===== src/rtl/serial_adder_unit.sv =====
// Bit-serial adder: drives the upstream operand shift registers and adds A + B + cin one bit per cycle, LSB first.
// The sum and carry-out are presented together with a one-cycle done pulse.
//
// state | meaning
// IDLE  | waiting for start; sum/cout hold the last result
// LOAD  | upstream registers parallel-load; carry, counter and sum are cleared
// ADD   | one sum bit per cycle for WIDTH cycles
// DONE  | sum/cout valid, done pulses for one cycle
module serial_adder_unit #(
    parameter int WIDTH = 8,
    parameter int CNT_W = $clog2(WIDTH + 1)
) (
    input  logic             clk,
    input  logic             reset,
    input  logic             start,
    input  logic             cin,
    input  logic             a_bit,
    input  logic             b_bit,
    output logic             load_mode,
    output logic [WIDTH-1:0] sum,
    output logic             cout,
    output logic             busy,
    output logic             done
);

    localparam logic [1:0] IDLE = 2'd0;
    localparam logic [1:0] LOAD = 2'd1;
    localparam logic [1:0] ADD  = 2'd2;
    localparam logic [1:0] DONE = 2'd3;

    localparam logic [CNT_W-1:0] LAST_BIT = CNT_W'(WIDTH - 1);

    logic [1:0]       state;
    logic [CNT_W-1:0] counter;
    logic             carry;
    logic             bit_sum;
    logic             bit_carry;

    assign bit_sum   = a_bit ^ b_bit ^ carry;
    assign bit_carry = (a_bit & b_bit) | (a_bit & carry) | (b_bit & carry);

    always_ff @(posedge clk or posedge reset) begin
        if (reset) begin
            state   <= IDLE;
            counter <= '0;
            carry   <= 1'b0;
            sum     <= '0;
            cout    <= 1'b0;
        end else begin
            case (state)
                IDLE: begin
                    if (start) state <= LOAD;
                end
                LOAD: begin
                    carry   <= cin;
                    counter <= '0;
                    sum     <= '0;
                    state   <= ADD;
                end
                ADD: begin
                    sum     <= {bit_sum, sum[WIDTH-1:1]};
                    carry   <= bit_carry;
                    counter <= counter + 1'b1;
                    if (counter == LAST_BIT) begin
                        cout  <= bit_carry;
                        state <= DONE;
                    end
                end
                default: begin
                    state <= IDLE;
                end
            endcase
        end
    end

    // Outputs decode directly from state so they are glitch-free and clear with reset.
    assign load_mode = (state == LOAD);
    assign busy      = (state == LOAD) || (state == ADD);
    assign done      = (state == DONE);

endmodule


===== config.mk =====
export PLATFORM = ihp-sg13g2
export DESIGN_NAME = serial_adder_unit
export DESIGN_NICKNAME = d
export VERILOG_FILES = /design/src/rtl/serial_adder_unit.sv
export SDC_FILE = /design/constraint.sdc
export NUM_CORES = 1
export LEC_CHECK = 0
export CAP_MARGIN = 25
export CORE_AREA = 20 20 83 86
export CTS_BUF_LIST = sg13g2_buf_4 sg13g2_buf_8
export CTS_CLUSTER_SIZE = 7
export DETAILED_ROUTE_END_ITERATION = 16
export DIE_AREA = 0 0 103 106
export DONT_BUFFER_PORTS = 1
export GPL_ROUTABILITY_DRIVEN = 0
export HOLD_SLACK_MARGIN = 0.15
export PLACE_DENSITY_LB_ADDON = 0.1
export SKIP_LAST_GASP = 1
export SYNTH_ARGS = -nofsm -noshare
export SYNTH_HDL_FRONTEND = slang
export SYNTH_SLANG_ARGS = --single-unit

===== constraint.sdc =====
create_clock -name clk -period 1.3 [get_ports clk]
set_input_delay 0.195 -clock clk [delete_from_list [all_inputs] [get_ports clk]]
set_output_delay 0.195 -clock clk [all_outputs]
set_load 0.02 [all_outputs]

==> summary.md, run 1 <==
| Metric | Value |
|---|---|
| Outcome | `finished clean` |
| Post-synthesis net count | `96` |
| VDD IR max | `0.004340 V` |
| CP cell instances | `buf_1 -> inv_1 -> nor2_1` |
| Max-fanout violation count | `0` |
| DR WL/cell | `26.85 microns` |
| CTS sink cnt | `16` |
| Die Ht | `106 microns` |
| Critical path's top delay family | `buffers and inverters` |
| Share of layout cells above drive strength 1 | `6.061%` |
| Setup TNS | `0 ps` |
| Final Cycle Share | `87.53%` |
| Metal2 wire length | `1527 microns` |
| Critical path fanouts, max | `7` |
| Buffers on Ports | `0` |
| I/O pin total | `18` |
| Worst Skew | `2.612 ps` |
| Num CTS Buffers | `5` |
| Dpl hpwl | `2046 microns` |
| Htree depth | `2` |
| Clock transition at path regs | `40 ps` |
| Placeable Area | `0.003774 sq mm` |
| Crit path largest cell delay | `230 ps` |
| First-pass GRT wire length | `4348 microns` |
| Synthesized instance count | `90` |
| CP endpoint kind | `primary output` |
| Antenna violations before repair | `0` |
| Worst setup path start | `state[0]` |
| Number of diodes | `0` |
| Post-synthesis sequential area ratio | `52.12%` |
| Die W | `103 microns` |
| Largest buffer count on any clock path | `2` |
| Via Count | `641` |
| Worst Reg2Reg Path Length in Cells | `5` |
| Worst slack at placement | `355.8 ps` |
| Final hold violation count | `0` |
| Rows | `16` |
| First-pass DRT Iterations | `4` |
| Largest net degree at the start of global routing | `9` |
| Die area | `0.01092 sq mm` |
| Worst skew pair latency | `180 ps` |
| Fillers | `251` |
| Worst path arrival time | `940 ps` |
| GRT Resource Usage Total | `3.872%` |
| Final Cell Area | `0.001580 sq mm` |
| CP Buf/Inv Count | `2` |
| Peak Freq | `878.8 MHz` |
| Worst hold path class | `input pin to async pin` |
| WP data required | `1110 ps` |
| Reg2Reg Setup Slack | `370 ps` |
| Metal4 wire len | `7 microns` |
| Via density | `6.475` |
| Post-CTS Resized | `0` |
| Unrepaired setup endpoints after global routing | `no` |
| Seq cells post-synth | `16` |
| Yosys warning total | `1` |
| WL final | `2658 microns` |
| WHS | `162.3 ps` |
| Fin. max-slew vios | `0` |
| Tapcells | `0` |
| Tightest Pin Transition | `268.7 ps` |
| Metal3 wire length | `1124 microns` |
| Final min period | `1138 ps` |
| CTS tree | `built` |
| Initial core utilization | `39.86%` |
| CP Launch Type | `register` |
| Max Cap Viol | `0` |
| Syn Area/Cell | `16.71 sq um` |
| Layout overhead on the synthesized area | `5.066%` |
| Leak pwr | `141.3 nW` |
| Final nets | `107` |
| CTS root buf | `buf_4` |
| Area of placed instances | `0.001491 sq mm` |
| Vias in the first global route | `692` |
| Synth Flop Type | `dfrbpq_1` |
| Initial DRC count | `38` |
| PwrDens | `1212 mW/mm^2` |
| Netlist cell types | `22` |
| Critical Path Slowest Stage Cell | `dfrbpq_1` |
| Final setup violation count | `0` |
| Final ANT Viol Nets | `0` |
| DRC | `0` |
| Worst r2r src | `state[1]` |
| Power Total | `1.915 mW` |
| GRT Residual Overflow | `0` |
| Worst r2r dst | `counter[3]` |
| Post-Syn Area | `0.001504 sq mm` |
| CP Class | `register to primary output` |
| Setup ws final | `162.1 ps` |
| Slew HR | `89.29%` |
cell families (layout without fill, tap and decap cells):
| family | count (synthesis) | in the layout | synth area share, % |
|---|---|---|---|
| flip-flops | 16 | 16 | 52.12 |
| AND/OR/NAND/NOR | 34 | 34 | 20.63 |
| AO/OA/AOI/OAI | 19 | 19 | 12.17 |
| XOR/XNOR | 2 | 2 | 1.930 |
| multiplexers | 4 | 4 | 4.826 |
| buffers and inverters | 15 | 24 | 8.324 |
timing repair:
item                                   4_1_cts  5_1_grt
endpoints found under the hold margin        1        0
setup buffers                                0        0
hold buffers                                 1        0
worst reg2reg max path, stage delays in order, from the launching register on:
cell      delay, ps
dfrbpq_1        210
buf_1           160
inv_1           130
buf_1           150
nand3_1          70
nand3_1          80
metrics by stage:
stage | instances | util, %
final | 99 | 41.88
after global routing | 99 | 41.88
after CTS | 99 | 41.88
after detailed placement | 93 | 39.52
after global placement | 93 | 39.52
after floorplan | 90 | -
final cells by class:
cell class | count | area, sq um | share of cell area (%)
repair buffers | 9 | 74.39 | 4.707
flip-flops and latches | 16 | 783.8 | 49.60
multi-input cells | 59 | 595.1 | 37.66
clock buffers | 5 | 72.58 | 4.592
inverters | 10 | 54.43 | 3.444
cell usage after synthesis (2+ instances only):
cell type  number  area (sq um)
dfrbpq_1       16         783.8
inv_1          10         54.43
nand3_1         9         81.65
o21ai_1         8         72.58
nor2b_1         7         63.50
a21oi_1         6         54.43
nand2_1         6         43.55
a22oi_1         4         43.39
mux2_1          4         72.58
nor2_1          4         29.03
buf_1           2         14.52
buf_8           2         47.17
nand4_1         2         21.77
xnor2_1         2         29.03
layout by cell type, fill, tap and decap left out, drive strengths merged, types with 2 or more instances in the layout:
cell	n
nand2	6
xnor2	2
a21oi	6
nor2b	8
nand3	9
dfrbpq	16
a22oi	4
inv	10
nand4	2
o21ai	8
mux2	4
buf	13
nor2	4
per-layer routing:
metal	GRT usage, %	part of all wire [%]	vias up
Metal1	-	-	338
Metal3	5.892	42	4
Metal5	0	0	-
Metal4	0	0.26	0
Metal2	10.25	57	299
worst max-delay path by stage:
stage | cells after the start | endpoint
after floorplan | 4 | done
after global placement | 3 | load_mode
after detailed placement | 3 | load_mode
after CTS | 3 | load_mode
after global routing | 3 | done
final | 3 | load_mode
sequential cells by signal, indices dropped and copies added (netlist names):
name and flops:
carry 1, counter 4, cout 1, state 2, sum 8
report_power, final:
group	internal (mW)	total (mW)	switching, mW
clock network	0.141	0.252	0.111
logic	0.213	0.504	0.291
registers	0.965	1.16	0.194
Power figures use the tool's default switching activity.
==> run 2: changes to the inputs <==
--- a/config.mk
+++ b/config.mk
@@ -14,7 +14,8 @@
 export DONT_BUFFER_PORTS = 1
 export GPL_ROUTABILITY_DRIVEN = 0
 export HOLD_SLACK_MARGIN = 0.15
-export PLACE_DENSITY_LB_ADDON = 0.1
+export PLACE_DENSITY_LB_ADDON = 0.25
+export RECOVER_POWER = 100
 export SKIP_LAST_GASP = 1
 export SYNTH_ARGS = -nofsm -noshare
 export SYNTH_HDL_FRONTEND = slang
==> run 2 against run 1 <==
Against the previous run: worst hold slack improved by 6.7 ps; global-route usage fell by 0.26 points; total power fell by 1.0%; utilization fell by 0.29 points; final cell count fell by 1.0%; via count fell by 3.9%; die area did not move; routed wire length fell by 4.2%; count of clock-buffer cells in the layout did not move; critical endpoint is now busy.
==> summary.md, run 2 (synthesis gave the netlist of run 1 again) <==
| Metric | Value |
|---|---|
| Tapcells | `0` |
| Die W | `103 microns` |
| CTS root buf | `buf_4` |
| Critical path fanouts, max | `8` |
| Hold path cells | `2` |
| DRC | `0` |
| Htree depth | `2` |
| Antenna violations before repair | `0` |
| Share of layout cells above drive strength 1 | `5.102%` |
| Most frequent cells in the layout | `dfrbpq_1, inv_1, nand3_1` |
| Post-CTS Resized | `0` |
| Placeable Area | `0.003774 sq mm` |
| Final ANT Viol Nets | `0` |
| Worst r2r src | `state[0]` |
| GRT Resource Usage Total | `3.612%` |
| Setup TNS | `0 ps` |
| Layout overhead on the synthesized area | `4.343%` |
| CP endpoint kind | `primary output` |
| Top reg by flops | `sum` |
| GRT Residual Overflow | `0` |
| Final min period | `1119 ps` |
| WL final | `2546 microns` |
| Initial DRC count | `72` |
| Dpl hpwl | `1976 microns` |
| CP Class | `register to primary output` |
| Worst path arrival time | `920 ps` |
| Fillers | `237` |
| Final Util | `41.59%` |
| Max-fanout violation count | `0` |
| Vias in the first global route | `629` |
| Setup ws final | `181.1 ps` |
| Final nets | `106` |
| Top Registers | `sum x8, counter x4, state x2` |
| Fin. max-slew vios | `0` |
| CTS tree | `built` |
| Num CTS Buffers | `5` |
| Rows | `16` |
| Die area | `0.01092 sq mm` |
| I/O pin total | `18` |
| Largest net degree at the start of global routing | `9` |
| Tightest Pin Transition | `303.9 ps` |
| Die Ht | `106 microns` |
| Hold wc startpoint | `b_bit` |
| Worst Reg2Reg Path Length in Cells | `5` |
| Hold path endpoint | `carry` |
| Max Cap Viol | `0` |
| Clock transition at path regs | `30 ps` |
| VDD IR max | `0.005369 V` |
| Worst slack at placement | `354.2 ps` |
| Area of placed instances | `0.001484 sq mm` |
| CTS sink cnt | `16` |
| Via density | `6.286` |
| Number of diodes | `0` |
| Final Cell Area | `0.001569 sq mm` |
| CP Launch Type | `register` |
| Leak pwr | `142.7 nW` |
| First-pass GRT wire length | `4053 microns` |
| Final hold violation count | `0` |
| Worst r2r dst | `sum[2]` |
| DR WL/cell | `25.98 microns` |
| Initial core utilization | `39.86%` |
| Worst Skew | `0.5058 ps` |
| First-pass DRT Iterations | `4` |
| Outcome | `finished clean` |
| Peak Freq | `893.7 MHz` |
| Worst skew pair latency | `180 ps` |
| Buffers on Ports | `0` |
| Worst hold path class | `input pin to register` |
| Largest buffer count on any clock path | `2` |
| Final Cycle Share | `86.07%` |
| Via Count | `616` |
| Final setup violation count | `0` |
| Slew HR | `87.88%` |
| Max reg flops | `8` |
| Unrepaired setup endpoints after global routing | `no` |
| Reg2Reg Setup Slack | `350 ps` |
| WP data required | `1110 ps` |
| PwrDens | `1208 mW/mm^2` |
| Commonest non-fill, non-tap cell in the layout | `dfrbpq_1` |
==> run 2: cell count changes in the layout (fill, tap and decap cells not counted), sizes merged <==
| cell | delta |
|---|---|
| buf | -1 |
==> run 2: cell type report <==
cell class	instances	area, sq um	area share, %
clock buffer	5	72.58	4.624
multi-input combinational	59	591.5	37.69
inverter	10	54.43	3.468
sequential	16	783.8	49.94
timing repair buffer	8	67.13	4.277
==> run 2: per-layer routing <==
| metal | global-route usage [%] | vias up | routed length [microns] |
|---|---|---|---|
| Metal1 | - | 338 | - |
| Metal2 | 9.747 | 276 | 1477 |
| Metal3 | 5.365 | 2 | 1065 |
| Metal4 | 0 | 0 | 3 |
| Metal5 | 0 | - | 0 |
==> run 2: how the worst max path moves through the flow <==
stage	startpoint	endpoint	depth (start not counted)
finish	state[0]	busy	2
global placement	state[1]	done	3
detailed placement	state[0]	sum[2]	5
global route	state[1]	done	3
CTS	state[1]	done	3
floorplan	state[1]	done	4
==> run 2: critical path, cell delays in order (launching register included) <==
cell      delay, ps
dfrbpq_1        260
xnor2_1         300
inv_1           190
==> run 2: through the flow <==
stage / instances / hold slack, ps / power [mW]
after detailed placement: 92 / 305.4 / 1.672
after floorplan: 90 / 282.9 / 1.582
after global routing: 98 / 164.0 / 2.022
after CTS: 98 / 169.1 / 1.927
after global placement: 92 / 300.8 / 1.662
final: 98 / 168.9 / 1.895
==> run 2: power by group <==
group / switching, mW / total [mW] / internal, mW
clock: 0.106 / 0.246 / 0.141
combinational: 0.280 / 0.485 / 0.205
sequential: 0.199 / 1.16 / 0.965
==> run 2: what timing repair did <==
action | 4_1_cts | 5_1_grt
setup buffers | 0 | 0
endpoints found under the hold margin | 1 | 0
hold buffers | 1 | 0
==> run 3: changes to the inputs <==
--- a/config.mk
+++ b/config.mk
@@ -7,7 +7,7 @@
 export LEC_CHECK = 0
 export CAP_MARGIN = 25
 export CORE_AREA = 20 20 83 86
-export CTS_BUF_LIST = sg13g2_buf_4 sg13g2_buf_8
+export CTS_BUF_LIST = sg13g2_buf_16
 export CTS_CLUSTER_SIZE = 7
 export DETAILED_ROUTE_END_ITERATION = 16
 export DIE_AREA = 0 0 103 106
==> run 3 against run 2 <==
Against the previous run: non-clock buffer count fell by 1; count of clock-buffer cells in the layout unchanged; final cell count decreased by 1.0%; highest routed layer is now Metal3; setup slack better by 43 ps; global-route usage decreased by 0.058 points; sequential share of layout area decreased by 4.0 points; combinational power barely moved.
==> summary.md, run 3 (synthesis gave the netlist of run 1 again) <==
| Metric | Value |
|---|---|
| P_sw | `644.3 uW` |
| Area of placed instances | `0.001484 sq mm` |
| Largest buffer count on any clock path | `2` |
| Metal4 wire len | `0 microns` |
| Initial core utilization | `39.86%` |
| Via Count | `609` |
| Share of layout cells above drive strength 1 | `5.155%` |
| Via density | `6.278` |
| Worst hold path class | `input pin to register` |
| Max reg flops | `8` |
| PwrDens | `1390 mW/mm^2` |
| Initial DRC count | `66` |
| Htree depth | `2` |
| Most frequent cells in the layout | `dfrbpq_1, inv_1, nand3_1` |
| Rows | `16` |
| WP data required | `1110 ps` |
| Largest net degree at the start of global routing | `9` |
| Die area | `0.01092 sq mm` |
| Final hold violation count | `0` |
| WL final | `2530 microns` |
| CP Launch Type | `register` |
| Final min period | `1075 ps` |
| VDD IR max | `0.004913 V` |
| Number of diodes | `0` |
| Metal2 wire length | `1498 microns` |
| Worst Reg2Reg Path Length in Cells | `5` |
| Slew HR | `87.42%` |
| Worst path arrival time | `880 ps` |
| First-pass GRT wire length | `4046 microns` |
| GRT Residual Overflow | `0` |
| CTS tree | `built` |
| I/O pin total | `18` |
| Commonest non-fill, non-tap cell in the layout | `dfrbpq_1` |
| DR WL/cell | `26.08 microns` |
| Buffers on Ports | `0` |
| Power Total | `2.373 mW` |
| Die W | `103 microns` |
| Worst skew pair latency | `130 ps` |
| Critical path fanouts, max | `8` |
| Max Cap Viol | `0` |
| Peak Freq | `929.9 MHz` |
| Hold path cells | `2` |
| Clock transition at path regs | `20 ps` |
| Cts hold-fix bufs | `0` |
| DRC | `0` |
| Tightest Pin Transition | `315.3 ps` |
| Unrepaired setup endpoints after global routing | `no` |
| Dpl hpwl | `1976 microns` |
| Leak pwr | `138.4 nW` |
| Final nets | `105` |
| Num CTS Buffers | `5` |
| Worst Skew | `1.332 ps` |
| First-pass DRT Iterations | `3` |
| CP Class | `register to primary output` |
| Final setup violation count | `0` |
| Setup TNS | `0 ps` |
| Fillers | `226` |
| Post-CTS Resized | `0` |
| Final Cell Area | `0.001707 sq mm` |
| WHS | `190.4 ps` |
| Antenna violations before repair | `0` |
| CTS root buf | `buf_16` |
| Cell Count, Final, Fillers Out | `97` |
| Top reg by flops | `sum` |
| Outcome | `finished clean` |
| Sw Ratio | `27.14%` |
| Top Registers | `sum x8, counter x4, state x2` |
| Metal3 wire length | `1031 microns` |
| CP endpoint kind | `primary output` |
| Layout overhead on the synthesized area | `13.51%` |
| Placed cell count | `92` |
| Flop pwr share | `49.1%` |
| CTS sink cnt | `16` |
| DR top layer | `Metal3` |
| Final ANT Viol Nets | `0` |
| Tapcells | `0` |
| Placeable Area | `0.003774 sq mm` |
| Final Cycle Share | `82.72%` |
| Clock power share | `30.5%` |
| Vias in the first global route | `623` |
| Fin. max-slew vios | `0` |
| Pint | `1.729 mW` |
| Gate power share | `20.4%` |
| Number of post-CTS setup repair buffers | `0` |
| Die Ht | `106 microns` |
| Max-fanout violation count | `0` |
| GRT Resource Usage Total | `3.555%` |
-- run 3: final timing paths --
check                           startpoint          to  slack (ps)
worst max register to register    state[0]      sum[2]         350
worst min register to register  counter[2]  counter[2]         300
min in group asynchronous            reset      sum[4]         270
worst min-delay path                 start    state[0]         190
max in group asynchronous            reset  counter[0]         730
worst max-delay path              state[0]        busy         220
-- run 3: per-stage QoR --
step | setup slack, ps | util [%]
5_1_grt | 160.0 | 45.24
2_1_floorplan | 507.4 | -
6_report | 224.6 | 45.24
3_5_place_dp | 354.2 | 39.33
3_3_place_gp | 364.1 | 39.33
4_1_cts | 209.3 | 45.34
-- run 3: power by group through the flow --
stage	clock network, mW	registers (mW)	logic, mW
after floorplan	0	1.12	0.465
after global placement	0	1.18	0.486
after detailed placement	0	1.18	0.491
after CTS	0.735	1.18	0.493
after global routing	0.760	1.20	0.541
final	0.723	1.17	0.485
-- run 3: layer usage --
layer	vias to the layer above	GRT usage, %
Metal5	-	0
Metal4	0	0
Metal3	0	4.970
Metal2	274	10.02
Metal1	335	-
-- run 3: cell type report --
class,count,area (sq um),area share [%]
multi-input cells,59,591.5,34.64
repair buffers,7,50.80,2.976
flip-flops and latches,16,783.8,45.91
clock buffers,5,226.8,13.28
inverters,10,54.43,3.188
-- run 3: worst max-delay path: stages (launching register included) --
cell	delay, ps
dfrbpq_1	250
xnor2_1	310
inv_1	190
